$ cat config.mk
export PLATFORM = ihp-sg13g2
export DESIGN_NAME = router_input_port
export DESIGN_NICKNAME = d
export VERILOG_FILES = /design/src/rtl/router_pkg.sv /design/src/rtl/rt_sync_fifo.sv /design/src/rtl/router_input_port.sv
export SDC_FILE = /design/constraint.sdc
export NUM_CORES = 1
export LEC_CHECK = 0
export BUFFER_PORTS_ARGS = -buffer_cell sg13g2_buf_2
export CORE_MARGIN = 22
export CORE_UTILIZATION = 50
export CTS_CLUSTER_SIZE = 6
export DETAILED_ROUTE_END_ITERATION = 8
export PLACE_DENSITY = 0.75
export SYNTH_ARGS = -nofsm -noshare
export SYNTH_HDL_FRONTEND = slang
export SYNTH_HIERARCHICAL = 1
export SYNTH_SLANG_ARGS = --single-unit
export TNS_END_PERCENT = 30
$ cat constraint.sdc
create_clock -name clk -period 1.9 [get_ports clk]
set_input_delay 0.095 -clock clk [delete_from_list [all_inputs] [get_ports clk]]
set_output_delay 0.095 -clock clk [all_outputs]
set_load 0.01 [all_outputs]
$ cat src/rtl/router_pkg.sv
// Shared definitions for the mesh-router input port.
// Provides the output-port indices, the port count and the XY dimension-order
// route function used at enqueue time.
package router_pkg;

  localparam int unsigned NUM_PORTS = 5;
  localparam int unsigned P_LOCAL   = 0;
  localparam int unsigned P_NORTH   = 1;
  localparam int unsigned P_SOUTH   = 2;
  localparam int unsigned P_EAST    = 3;
  localparam int unsigned P_WEST    = 4;

  // dest_yx / local_yx are {y,x} coordinates zero-extended to 16 bits; x_bits says
  // where x ends. X is resolved first, then Y, otherwise the packet is for this node.
  function automatic logic [NUM_PORTS-1:0] xy_route(input logic [15:0]   dest_yx,
                                                    input logic [15:0]   local_yx,
                                                    input int unsigned   x_bits);
    logic [15:0]          x_mask;
    logic [15:0]          dx, dy, lx, ly;
    logic [NUM_PORTS-1:0] sel;
    x_mask = (16'(1) << x_bits) - 16'(1);
    dx     = dest_yx & x_mask;
    lx     = local_yx & x_mask;
    dy     = dest_yx >> x_bits;
    ly     = local_yx >> x_bits;
    sel    = '0;
    if (dx > lx) begin
      sel[P_EAST] = 1'b1;
    end else if (dx < lx) begin
      sel[P_WEST] = 1'b1;
    end else if (dy > ly) begin
      sel[P_NORTH] = 1'b1;
    end else if (dy < ly) begin
      sel[P_SOUTH] = 1'b1;
    end else begin
      sel[P_LOCAL] = 1'b1;
    end
    return sel;
  endfunction

endpackage

$ cat src/rtl/rt_sync_fifo.sv
// Synchronous FIFO with registered storage; the head entry is read straight out
// of storage (no output flop, no bypass).
// Ports: clk_i, rst_i (sync, active-high), push_i/wdata_i write side,
//        pop_i/rdata_o read side, full_o, empty_o status.
module rt_sync_fifo #(
  parameter int unsigned WIDTH = 8,
  parameter int unsigned DEPTH = 4
) (
  input  logic             clk_i,
  input  logic             rst_i,
  input  logic             push_i,
  input  logic [WIDTH-1:0] wdata_i,
  input  logic             pop_i,
  output logic [WIDTH-1:0] rdata_o,
  output logic             full_o,
  output logic             empty_o
);

  localparam int unsigned PtrW = $clog2(DEPTH);
  localparam int unsigned CntW = PtrW + 1;

  logic [PtrW-1:0]  wr_ptr_q, wr_ptr_d;
  logic [PtrW-1:0]  rd_ptr_q, rd_ptr_d;
  logic [CntW-1:0]  count_q, count_d;
  logic [WIDTH-1:0] mem_q [DEPTH];
  logic [WIDTH-1:0] mem_d [DEPTH];
  logic             do_push, do_pop;

  assign full_o  = (count_q == CntW'(DEPTH));
  assign empty_o = (count_q == '0);
  assign do_push = push_i & ~full_o;
  assign do_pop  = pop_i & ~empty_o;
  assign rdata_o = mem_q[rd_ptr_q];

  always_comb begin
    mem_d    = mem_q;
    wr_ptr_d = wr_ptr_q;
    rd_ptr_d = rd_ptr_q;
    count_d  = count_q;
    if (do_push) begin
      mem_d[wr_ptr_q] = wdata_i;
      // DEPTH is a power of two, so the pointer wraps naturally.
      wr_ptr_d        = wr_ptr_q + 1'b1;
    end
    if (do_pop) begin
      rd_ptr_d = rd_ptr_q + 1'b1;
    end
    unique case ({do_push, do_pop})
      2'b10:   count_d = count_q + 1'b1;
      2'b01:   count_d = count_q - 1'b1;
      default: count_d = count_q;
    endcase
  end

  always_ff @(posedge clk_i) begin
    if (rst_i) begin
      wr_ptr_q <= '0;
      rd_ptr_q <= '0;
      count_q  <= '0;
    end else begin
      wr_ptr_q <= wr_ptr_d;
      rd_ptr_q <= rd_ptr_d;
      count_q  <= count_d;
    end
  end

  // Storage needs no reset: entries are only observed while counted as valid.
  always_ff @(posedge clk_i) begin
    mem_q <= mem_d;
  end

endmodule

$ cat src/rtl/router_input_port.sv
// Mesh-router input port: accepts read/write request packets over valid/ready,
// routes them XY at enqueue time, queues them and presents the head packet with
// its one-hot output-port request. Illegal packets are consumed and counted.
// Ports: clk, reset (sync, active-high), localRouterAddress {y,x};
//        in_valid/in_ready + destinationAddressIn/requesterAddressIn/readIn/writeIn;
//        out_valid/out_grant + outputPortSelect/destinationAddressOut/
//        requesterAddressOut; memRead/memWrite toward node memory; drop_count.
module router_input_port
  import router_pkg::*;
#(
  parameter  int unsigned X_BITS      = 2,
  parameter  int unsigned Y_BITS      = 2,
  parameter  int unsigned OFFSET_BITS = 8,
  parameter  int unsigned REQ_BITS    = 4,
  parameter  int unsigned DEPTH       = 4,
  localparam int unsigned ADDR_W      = Y_BITS + X_BITS + OFFSET_BITS
) (
  input  logic                     clk,
  input  logic                     reset,
  input  logic [X_BITS+Y_BITS-1:0] localRouterAddress,
  input  logic                     in_valid,
  output logic                     in_ready,
  input  logic [ADDR_W-1:0]        destinationAddressIn,
  input  logic [REQ_BITS-1:0]      requesterAddressIn,
  input  logic                     readIn,
  input  logic                     writeIn,
  output logic                     out_valid,
  output logic [NUM_PORTS-1:0]     outputPortSelect,
  input  logic                     out_grant,
  output logic [ADDR_W-1:0]        destinationAddressOut,
  output logic [REQ_BITS-1:0]      requesterAddressOut,
  output logic                     memRead,
  output logic                     memWrite,
  output logic [7:0]               drop_count
);

  localparam int unsigned EntryW = NUM_PORTS + 2 + REQ_BITS + ADDR_W;

  logic [X_BITS+Y_BITS-1:0] dest_yx;
  logic [NUM_PORTS-1:0]     route;
  logic                     legal, accept, push, drop, pop;
  logic                     full, empty;
  logic [EntryW-1:0]        wdata, rdata;
  logic [NUM_PORTS-1:0]     head_route;
  logic                     head_read, head_write;
  logic [REQ_BITS-1:0]      head_req;
  logic [ADDR_W-1:0]        head_dest;
  logic [7:0]               drop_count_q, drop_count_d;

  assign dest_yx = destinationAddressIn[ADDR_W-1 -: X_BITS+Y_BITS];

  always_comb begin
    route = xy_route(16'(dest_yx), 16'(localRouterAddress), X_BITS);
  end

  // Reset gates the handshake outputs combinationally so nothing moves in the reset cycle.
  assign in_ready  = ~full & ~reset;
  assign out_valid = ~empty & ~reset;

  assign legal  = readIn ^ writeIn;
  assign accept = in_valid & in_ready;
  assign push   = accept & legal;
  assign drop   = accept & ~legal;
  assign pop    = out_valid & out_grant;
  assign wdata  = {route, readIn, writeIn, requesterAddressIn, destinationAddressIn};

  rt_sync_fifo #(
    .WIDTH (EntryW),
    .DEPTH (DEPTH)
  ) u_fifo (
    .clk_i   (clk),
    .rst_i   (reset),
    .push_i  (push),
    .wdata_i (wdata),
    .pop_i   (pop),
    .rdata_o (rdata),
    .full_o  (full),
    .empty_o (empty)
  );

  assign {head_route, head_read, head_write, head_req, head_dest} = rdata;

  always_comb begin
    outputPortSelect      = '0;
    destinationAddressOut = '0;
    requesterAddressOut   = '0;
    memRead               = 1'b0;
    memWrite              = 1'b0;
    if (out_valid) begin
      outputPortSelect      = head_route;
      destinationAddressOut = head_dest;
      requesterAddressOut   = head_req;
      memRead               = head_route[P_LOCAL] & head_read;
      memWrite              = head_route[P_LOCAL] & head_write;
    end
  end

  always_comb begin
    drop_count_d = drop_count_q;
    if (drop && (drop_count_q != 8'hFF)) begin
      drop_count_d = drop_count_q + 8'd1;
    end
  end

  always_ff @(posedge clk) begin
    if (reset) begin
      drop_count_q <= '0;
    end else begin
      drop_count_q <= drop_count_d;
    end
  end

  assign drop_count = drop_count_q;

endmodule

==> run summary, run 1 <==
critical-path maximum fanout - 8
Max-Cap Viols - 0
Max stage delay on crit path - 290 ps
total grt overflow - 0
CP endpoint kind - register
HPWL Detailed - 11.9 mm
largest delay contributor family on the critical path - simple AND/OR/NAND/NOR gates
Antenna diodes - 0
Net Sw Frac - 15.0%
minimum clock period - 1680 ps
crit path launch type - register
Clock Path Buffers - 2
IO Port Bufs - 58
Die Width - 182 um
CTS tree - built
GR peak layer - Metal2
Final Skew - 2.95 ps
Syn Area/Cell - 25.0 um^2
clk slew on worst S/H paths - 40 ps
sequential-to-total area share from yosys stat - 55.3%
CP max stage cell - or3_1
post-synthesis cell type count - 34
GR Util Metal3 - 10.6%
CTS Buf Count - 17
worst skew pair latency - 330 ps
CTS root buffer - buf_4
Clock Sinks - 107
clock share of power - 22.9%
Filler cells - 921
Synth top area share - 55.3%
Reg2Reg Depth - 8
RSZ-0062 raised after global routing - false
Synth Flop Type - dfrbpq_1
leading area contributor after synthesis - dfrbpq_1
Cell Area, Synth - 9480 um^2
register area - 5240 um^2
number of placement rows - 36
Lkg Pwr - 0.523 uW
WP data required - 2120 ps
switching power - 772 uW
FMAX - 0.595 GHz
worst path cell trace - nand2b_1 > nor2_1 > or2_1 > nor3_1 > o21ai_1 > or3_1 > buf_2 > mux2_1
Remaining DRCs - 0
critical path class - register to register
FF-to-FF End - u_fifo/mem_q[11]$_DFFE_PP_
cell internal pwr - 4370 uW
Vias - 3280
initial DRC count - 112
Final setup viols - 0
worst hold path type - primary input to register
number of global-route vias before repair - 3646
warnings from Yosys - 4
outcome - finished with violations
ranking of synthesized cells by area - dfrbpq_1 55%, mux2_1 19%, mux4_1 9.2%, and2_1 2.4%, buf_8 2.0%
first-pass iteration count of the detailed router - 4
Layout area overhead - 20.2%
largest net degree at the start of global routing - 17
Metal4 GRT Util - 0.0953%
CORE AREA - 18700 um^2
worst-margin pin slew - 414 ps
Syn Inst Count - 379
max-fanout violation count - 1
sequential power share - 68.7%
area post-placement - 10700 um^2
layout net count - 614
Final Cycle Share - 88.5%
area of the multi-input gates - 3830 um^2
Initial Utilization - 50.7%
drt total wl - 15.6 mm
TNS Setup - 0 ps
Metal2 GRT Util - 16.3%
share of cells above drive strength 1 - 15.2%
Peak VDD IR - 3.14 mV
post-route cell area - 11400 um^2
RD Place Congestion - 0.525
Crit path buffers/inverters - 1
Comb power frac - 8.4%
Slew Limit Fails - 0
count leader, synth - dfrbpq_1
reg-to-reg critical path startpoint - u_fifo/count_q[2]$_SDFFE_PP0P_
R2R Setup Slk - 220 ps
critical path data arrival time - 1900 ps
endpoints failing hold - 0
io pins - 59
Avg Vias per Cell - 5.55
Tot GR Track Use - 6.58%
first-pass GRT wire length - 24.7 mm
pwr/cell area - 451 nW/um^2
failing checks - max-fanout violations
Final ANT Viol Nets - 0
routed len/inst - 26.3 um
# H-tree levels - 4
Yosys reg bits - 107
tap cells - 0
Die Area - 33000 um^2
CP endpoint - u_fifo/mem_q[11]$_DFFE_PP_
Crit path depth - 8
slew margin rel. - 83.5%
initial antenna violation count - 0
critical path launch point - u_fifo/count_q[2]$_SDFFE_PP0P_
synth cell count leaders - 107 x dfrbpq_1, 97 x mux2_1, 25 x and2_1
die height - 182 um
## worst min-delay path by stage
stage                        start                        endpoint  slack, ps  depth (start not counted)
after global placement       reset      drop_count[6]$_SDFFE_PP0P_        260                          2
after floorplan              reset  u_fifo/count_q[0]$_SDFFE_PP0P_        150                          1
after global routing      in_valid      drop_count[0]$_SDFFE_PP0P_         80                          4
after CTS                 in_valid      drop_count[0]$_SDFFE_PP0P_         90                          4
final                     in_valid      drop_count[0]$_SDFFE_PP0P_        110                          4
after detailed placement     reset      drop_count[6]$_SDFFE_PP0P_        260                          2
## timing repair
action,4_1_cts,5_1_grt
hold endpoints to repair,68,0
hold buffers,19,0
setup endpoints to repair,0,3
resized for setup,0,1
setup buffers,0,0
## flip-flops by register name, indices dropped and copies added, names as in the netlist
| signal | count |
|---|---|
| drop_count | 8 |
| u_fifo/count_q | 3 |
| u_fifo/mem_q | 92 |
| u_fifo/rd_ptr_q | 2 |
| u_fifo/wr_ptr_q | 2 |
## metrics by stage
stage / power (uW) / util (%) / worst slack [ps] / instances / hold slack, ps
6_report: 5140 / 61.0 / 218 / 591 / 110
3_5_place_dp: 3970 / 57.1 / 232 / 550 / 263
5_1_grt: 5310 / 61.0 / 46.6 / 591 / 83.9
2_1_floorplan: 3860 / - / 288 / 484 / 148
4_1_cts: 5170 / 61.0 / 124 / 591 / 87.1
3_3_place_gp: 3950 / 57.1 / 270 / 550 / 258
## layout by cell type, fill, tap and decap left out, drive strengths merged
cell	synthesis	layout
a21oi	9	9
a22oi	1	1
and2	25	25
and3	1	1
and4	2	2
buf	22	105
dfrbpq	107	107
dlygate4sd3	0	19
inv	7	12
mux2	97	97
mux4	23	23
nand2	4	4
nand2b	8	8
nand3	5	5
nand3b	5	5
nand4	2	2
nor2	17	17
nor2b	12	12
nor3	8	8
nor4	5	5
o21ai	7	7
or2	1	1
or3	3	3
tiehi	2	107
xnor2	4	4
xor2	2	2
## worst reg2reg max path, delay by kind of cell (launching register included)
kind | cells | stage delay [ps]
buffers and inverters | 1 | 200
multiplexers | 1 | 170
flip-flops | 1 | 230
AND/OR/NAND/NOR | 5 | 730
AO/OA/AOI/OAI | 1 | 250
## power groups by stage
stage / combinational [uW] / clock [uW] / sequential [uW]
after floorplan: 333 / 0 / 3530
after global placement: 392 / 0 / 3560
after detailed placement: 404 / 0 / 3570
after CTS: 433 / 1210 / 3530
after global routing: 468 / 1290 / 3550
final: 432 / 1180 / 3530
## final cells by class
type,instances,area share (%)
sequential,107,46.0
multi-input combinational,241,33.6
inverter,7,0.350
clock inverter,5,0.239
clock buffer,17,3.44
timing repair buffer,107,9.55
tie,107,6.82
## metal layers
layer | vias to the layer above | routed length [um]
Metal1 | 1787 | -
Metal2 | 1460 | 8450
Metal3 | 33 | 6870
Metal4 | 0 | 244
Metal5 | - | 0
## kinds of logic (layout without fill, tap and decap cells)
family	count (synthesis)	after routing	synth area share, %
AO/OA/AOI/OAI	17	17	1.65
AND/OR/NAND/NOR	98	98	10.0
XOR/XNOR	6	6	0.919
buffers and inverters	29	136	4.17
other	2	107	0.153
multiplexers	120	120	27.8
flip-flops	107	107	55.3
(Power assumes the default switching activity.)
==> inputs of run 2 (changes only) <==
--- a/config.mk
+++ b/config.mk
@@ -7,10 +7,10 @@
 export LEC_CHECK = 0
 export BUFFER_PORTS_ARGS = -buffer_cell sg13g2_buf_2
 export CORE_MARGIN = 22
-export CORE_UTILIZATION = 50
+export CORE_UTILIZATION = 44
 export CTS_CLUSTER_SIZE = 6
 export DETAILED_ROUTE_END_ITERATION = 8
-export PLACE_DENSITY = 0.75
+export PLACE_DENSITY = 0.67
 export SYNTH_ARGS = -nofsm -noshare
 export SYNTH_HDL_FRONTEND = slang
 export SYNTH_HIERARCHICAL = 1
==> run 2 against run 1 <==
Combinational power down 5.6%. Global-route usage down 0.69 points. Die area up 10%. Routed wire length down 0.37%. Sequential cell count unchanged. Maximum frequency down 1.0%. Sequential power about the same. Clock-buffer cell count unchanged. Clock power up 62%. The flow still finishes with violations (max-fanout violations). Sequential share of layout area down 0.19 points. Critical path type unchanged. Critical path depth unchanged.
==> run summary, run 2 (synthesis gave the netlist of run 1 again) <==
Initial Utilization - 45.1% (-5.7 points)
critical path class - register to register
RSZ-0062 raised after global routing - false
max-fanout violation count - 1 (unchanged)
DRT Metal2 WL - 8.23 mm (-2.6%)
die height - 191 um (+5.0%)
Layout area overhead - 20.7%
Reg2Reg Depth - 8 (unchanged)
# H-tree levels - 4 (unchanged)
Die Area - 36400 um^2 (+10%)
Clock Sinks - 107 (unchanged)
routed len/inst - 27.0 um (+2.4%)
Antenna diodes - 0 (unchanged)
share of cells above drive strength 1 - 14.6% (-0.62 points)
Lkg Pwr - 0.666 uW (+27%)
TNS Setup - 0 ps (unchanged)
largest net degree at the start of global routing - 17 (unchanged)
Peak VDD IR - 9.28 mV (+200%)
cell internal pwr - 4980 uW (+14%)
commonest cells after routing, fill and taps aside - 107 x dfrbpq_1, 107 x tiehi, 97 x mux2_1
clock share of power - 32.6% (+9.7 points)
number of global-route vias before repair - 3608 (-1.0%)
IO Port Bufs - 58 (unchanged)
first-pass GRT wire length - 24.4 mm (-1.4%)
Tot GR Track Use - 5.89% (-0.69 points)
CTS Buf Count - 17 (unchanged)
Vias - 3267 (-0.40%)
total grt overflow - 0 (unchanged)
slew margin rel. - 83.2% (-0.32 points)
FF-to-FF End - u_fifo/mem_q[56]$_DFFE_PP_
io pins - 59 (unchanged)
CTS tree - built
initial antenna violation count - 0 (unchanged)
crit path launch type - register
tap cells - 0 (unchanged)
switching power - 869 uW (+13%)
FMAX - 0.589 GHz (-1.0%)
Comb power frac - 7.0% (-1.4 points)
critical path launch point - u_fifo/count_q[2]$_SDFFE_PP0P_
minimum clock period - 1700 ps (+17.1 ps)
layout net count - 598 (-2.6%)
worst skew pair latency - 300 ps (-30 ps)
initial DRC count - 98 (-13%)
Final Cycle Share - 89.4% (+0.90 points)
RD Place Congestion - 0.505 (-3.8%)
Top reg by flops - u_fifo/mem_q
CP endpoint kind - register
Final setup viols - 0 (unchanged)
Remaining DRCs - 0 (unchanged)
routed wl Metal3 - 7.16 mm (+4.1%)
pwr/cell area - 511 nW/um^2 (+13%)
number of placement rows - 38 (+5.6%)
first-pass iteration count of the detailed router - 4 (unchanged)
CP endpoint - u_fifo/mem_q[56]$_DFFE_PP_
critical-path maximum fanout - 8 (unchanged)
Top Layer Used - Metal4
CTS root buffer - buf_8
worst-margin pin slew - 422 ps (+7.98 ps)
Net Sw Frac - 14.9% (-0.15 points)
sequential power share - 60.4% (-8.3 points)
worst hold path type - primary input to register
Slew Limit Fails - 0 (unchanged)
Final Skew - 4.16 ps (+1.21 ps)
final core occ - 54.4% (-6.6 points)
total power draw - 5850 uW (+14%)
Die Width - 191 um (+5.0%)
Clock Path Buffers - 2 (unchanged)
clk slew on worst S/H paths - 30 ps (about the same)
WP data required - 2080 ps (-40 ps)
reg-to-reg critical path startpoint - u_fifo/count_q[2]$_SDFFE_PP0P_
Metal4 wire len - 120 um (-51%)
Avg Vias per Cell - 5.68 (+2.4%)
CORE AREA - 21000 um^2 (+13%)
drt total wl - 15.5 mm (-0.37%)
R2R Setup Slk - 200 ps (-20 ps)
failing checks - max-fanout violations
outcome - finished with violations
Max-Cap Viols - 0 (unchanged)
HPWL Detailed - 12.0 mm (+0.54%)
max FFs per register - 92 (unchanged)
critical path data arrival time - 1870 ps (-30 ps)
Final ANT Viol Nets - 0 (unchanged)
endpoints failing hold - 0 (unchanged)
[run 2: how the worst min path moves through the flow]
stage,from,to,slack (ps),cells after the start
6_report,destinationAddressIn[3],u_fifo/mem_q[3]$_DFFE_PP_,20,2
5_1_grt,destinationAddressIn[2],u_fifo/mem_q[2]$_DFFE_PP_,2,2
4_1_cts,requesterAddressIn[1],u_fifo/mem_q[36]$_DFFE_PP_,3,2
3_5_place_dp,reset,drop_count[0]$_SDFFE_PP0P_,280,2
3_3_place_gp,reset,drop_count[0]$_SDFFE_PP0P_,290,2
2_1_floorplan,reset,u_fifo/count_q[0]$_SDFFE_PP0P_,150,1
[run 2: timing repair]
item,in CTS,in global routing
setup buffers,0,0
hold buffers,1,0
gates resized for setup,0,0
endpoints found under the hold margin,1,0
[run 2: power by group through the flow]
stage	logic [uW]	clock network [uW]	registers [uW]
2_1_floorplan	333	0	3530
3_3_place_gp	396	0	3560
3_5_place_dp	404	0	3560
4_1_cts	410	1940	3530
5_1_grt	449	2020	3550
6_report	408	1910	3530
[run 2: per-layer routing]
metal	vias to the layer above	GRT usage, %
Metal1	1756	-
Metal3	31	9.78
Metal4	0	0
Metal2	1480	14.3
Metal5	-	0
[run 2: cell type report]
class	count	area (um^2)
clock buffer	17	749
clock inverter	5	27.2
fill	1125	9590
inverter	7	39.9
multi-input combinational	241	3830
sequential	107	5240
tie	107	777
timing repair buffer	91	778
[run 2: critical path, stage by stage (launching register included)]
cell	delay [ps]
dfrbpq_1	230
nand2b_1	80
nor2_1	40
or2_1	140
nor3_1	160
o21ai_1	240
nor2b_2	170
buf_1	290
mux2_1	220
[run 2: metrics by stage]
stage	hold WS, ps	std cells	cell area (um^2)	setup WS (ps)
detailed placement	284	552	10600	219
finish	15.5	575	11400	201
CTS	2.51	575	11400	196
global route	2.36	575	11400	10.3
global placement	286	552	10600	241
floorplan	148	484	10200	288
==> inputs of run 3 (changes only) <==
--- a/config.mk
+++ b/config.mk
@@ -13,6 +13,5 @@
 export PLACE_DENSITY = 0.67
 export SYNTH_ARGS = -nofsm -noshare
 export SYNTH_HDL_FRONTEND = slang
-export SYNTH_HIERARCHICAL = 1
 export SYNTH_SLANG_ARGS = --single-unit
 export TNS_END_PERCENT = 30
==> run 3 against run 2 <==
The run still ends with max-fanout violations unresolved. Largest power group unchanged. Maximum frequency is 3.9% higher. Sequential share of layout area is 0.40 points higher. Area after synthesis is 2.2% lower. Critical path depth is 3 lower. First-iteration DRC count is 28% higher. Highest routed layer unchanged. Sequential power is 3% lower. Largest cell class unchanged. Critical endpoint is now u_fifo.mem_q[6]$_DFFE_PP_.
==> run summary, run 3 <==
cell internal pwr - 4840 uW (-2.7%)
initial antenna violation count - 0 (unchanged)
number of placement rows - 38 (unchanged)
Syn Inst Count - 404 (+6.6%)
Die Width - 189 um (-0.84%)
clk slew on worst S/H paths - 30 ps (about the same)
Hold Crit Start - destinationAddressIn[7]
CP max stage cell - nand3_1
minimum clock period - 1640 ps (-63.4 ps)
largest delay contributor family on the critical path - simple AND/OR/NAND/NOR gates
critical-path maximum fanout - 8 (unchanged)
leading area contributor after synthesis - dfrbpq_1
WP data required - 2070 ps (about the same)
critical path data arrival time - 1810 ps (-60 ps)
max FFs per register - 92 (unchanged)
ranking of synthesized cells by area - dfrbpq_1 57%, mux2_1 13%, mux4_1 9.4%, o21ai_1 2.8%, nand2_1 2.8%
Peak VDD IR - 4.06 mV (-56%)
Comb power frac - 6.7% (-0.3 points)
CTS tree - built
Crit path depth - 5 (-3)
drt total wl - 15.3 mm (-1.3%)
Final ANT Viol Nets - 0 (unchanged)
total power draw - 5700 uW (-2.6%)
Cell Area, Synth - 9280 um^2 (-2.2%)
Syn Area/Cell - 23.0 um^2 (-8.2%)
HPWL Detailed - 12.1 mm (+1.1%)
failing checks - max-fanout violations
Vias - 3370 (+3.2%)
Top reg by flops - u_fifo.mem_q
count leader, synth - dfrbpq_1
sequential power share - 60.1% (-0.3 points)
worst-margin pin slew - 433 ps (+11.1 ps)
number of global-route vias before repair - 3640 (+0.89%)
Synth Flop Type - dfrbpq_1
Die Area - 35800 um^2 (-1.7%)
FMAX - 0.611 GHz (+3.9%)
first-pass iteration count of the detailed router - 4 (unchanged)
R2R Setup Slk - 260 ps (+60 ps)
pwr/cell area - 502 nW/um^2 (-1.7%)
Yosys reg bits - 107 (unchanged)
Clock Sinks - 107 (unchanged)
crit path launch type - register
Net Sw Frac - 14.9% (+0.082 points)
initial DRC count - 125 (+28%)
clock share of power - 33.3% (+0.7 points)
TNS Setup - 0 ps (unchanged)
CP endpoint kind - register
Hold Path Depth - 2 (unchanged)
warnings from Yosys - 1 (-3)
sequential-to-total area share from yosys stat - 56.5% (+1.2 points)
Final Skew - 3.66 ps (-0.495 ps)
Initial Utilization - 44.5% (-0.54 points)
Tot GR Track Use - 6.02% (+0.13 points)
Avg Vias per Cell - 5.63 (-0.98%)
CTS Buf Count - 17 (unchanged)
commonest cells after routing, fill and taps aside - 107 x dfrbpq_1, 107 x tiehi, 69 x mux2_1
tap cells - 0 (unchanged)
Remaining DRCs - 0 (unchanged)
layout net count - 622 (+4.0%)
# placed instances - 575 (+4.2%)
total grt overflow - 0 (unchanged)
largest net degree at the start of global routing - 17 (unchanged)
max-fanout violation count - 1 (unchanged)
Reg2Reg Depth - 5 (-3)
routed len/inst - 25.5 um (-5.3%)
critical path launch point - u_fifo.count_q[1]$_SDFFE_PP0P_
post-synthesis cell type count - 29 (-15%)
RSZ-0062 raised after global routing - false
CTS root buffer - buf_8
switching power - 852 uW (-2.0%)
first-pass GRT wire length - 24.5 mm (+0.50%)
synth cell count leaders - 107 x dfrbpq_1, 69 x mux2_1, 36 x nand2_1
RD Place Congestion - 0.515 (+2.0%)
critical path class - register to register
Max-Cap Viols - 0 (unchanged)
Slew Limit Fails - 0 (unchanged)
Layout area overhead - 22.3%
CORE AREA - 20800 um^2 (-0.98%)
reg-to-reg critical path startpoint - u_fifo.count_q[1]$_SDFFE_PP0P_
io pins - 59 (unchanged)
endpoints failing hold - 0 (unchanged)
outcome - finished with violations
Synth top area share - 56.5% (+1.2 points)
Post-Layout Cell Count - 599 (+4.2%)
Crit path buffers/inverters - 1 (unchanged)
IO Port Bufs - 58 (unchanged)
Antenna diodes - 0 (unchanged)
worst skew pair latency - 300 ps (about the same)
# H-tree levels - 4 (unchanged)
die height - 189 um (-0.84%)
worst hold path type - primary input to register
slew margin rel. - 82.7% (-0.44 points)
Max stage delay on crit path - 430 ps (+140 ps)
Clock Path Buffers - 2 (unchanged)
Lkg Pwr - 0.667 uW (+0.15%)
worst path cell trace - nor2_1 > a221oi_1 > nand3_1 > buf_4 > mux2_1
Final Cycle Share - 86.1% (-3.3 points)
Final setup viols - 0 (unchanged)
share of cells above drive strength 1 - 14.0% (-0.59 points)
run 3: cell count changes after synthesis, moves of 4 or more:
cell,delta
mux2_1,-28
buf_4,+4
nand2_1,+32
buf_1,+6
o21ai_1,+22
buf_8,-5
nor2_1,-5
run 3: cells by family after synthesis:
logic type	after synthesis	share of synthesized area, %
compound gates	43	4.44
buf+inv	36	3.83
other cells	1	0.0782
flops	107	56.5
xor+xnor	7	1.10
simple gates	118	11.1
mux	92	22.9
run 3: layout make-up:
| type | instances | area [um^2] |
|---|---|---|
| repair buffers | 95 | 835 |
| clock buffers | 17 | 749 |
| multi-input cells | 260 | 3670 |
| tie cells | 107 | 777 |
| inverters | 8 | 43.5 |
| clock inverters | 5 | 27.2 |
| fillers | 1082 | 9480 |
| flip-flops and latches | 107 | 5240 |
run 3: final timing paths:
path,endpoint
worst min register to register,u_fifo.mem_q[90]$_DFFE_PP_
worst max-delay path,u_fifo.mem_q[6]$_DFFE_PP_
worst min-delay path,u_fifo.mem_q[76]$_DFFE_PP_
worst max register to register,u_fifo.mem_q[6]$_DFFE_PP_
run 3: worst reg2reg max path, delay by kind of cell (launching register included):
family / cells / stage delay, ps
simple gates: 2 / 560
compound gates: 1 / 360
flops: 1 / 230
buf+inv: 1 / 210
mux: 1 / 160
run 3: metal layers:
layer | track usage (%) | up-vias | routed length, um
Metal2 | 15.3 | 1501 | 8390
Metal1 | - | 1824 | -
Metal5 | 0 | - | 0
Metal3 | 9.45 | 45 | 6730
Metal4 | 0 | 0 | 186
run 3: repair_timing:
action                                 4_1_cts  5_1_grt
resized for setup                            0        0
setup buffers                                0        0
hold buffers                                 1        1
endpoints found under the hold margin        1        2
run 3: power by group through the flow:
stage | registers (uW) | logic, uW | clock network, uW
5_1_grt | 3440 | 420 | 2000
2_1_floorplan | 3420 | 296 | 0
6_report | 3420 | 379 | 1900
3_5_place_dp | 3450 | 372 | 0
3_3_place_gp | 3450 | 365 | 0
4_1_cts | 3430 | 378 | 1930
run 3: through the flow:
step	cell area (um^2)	util [%]	hold WS, ps	setup slack [ps]
4_1_cts	11300	54.4	2.36	242
3_5_place_dp	10500	50.6	277	252
2_1_floorplan	10000	-	226	726
6_report	11300	54.5	15.8	264
5_1_grt	11300	54.5	1.49	76.8
3_3_place_gp	10500	50.6	272	381
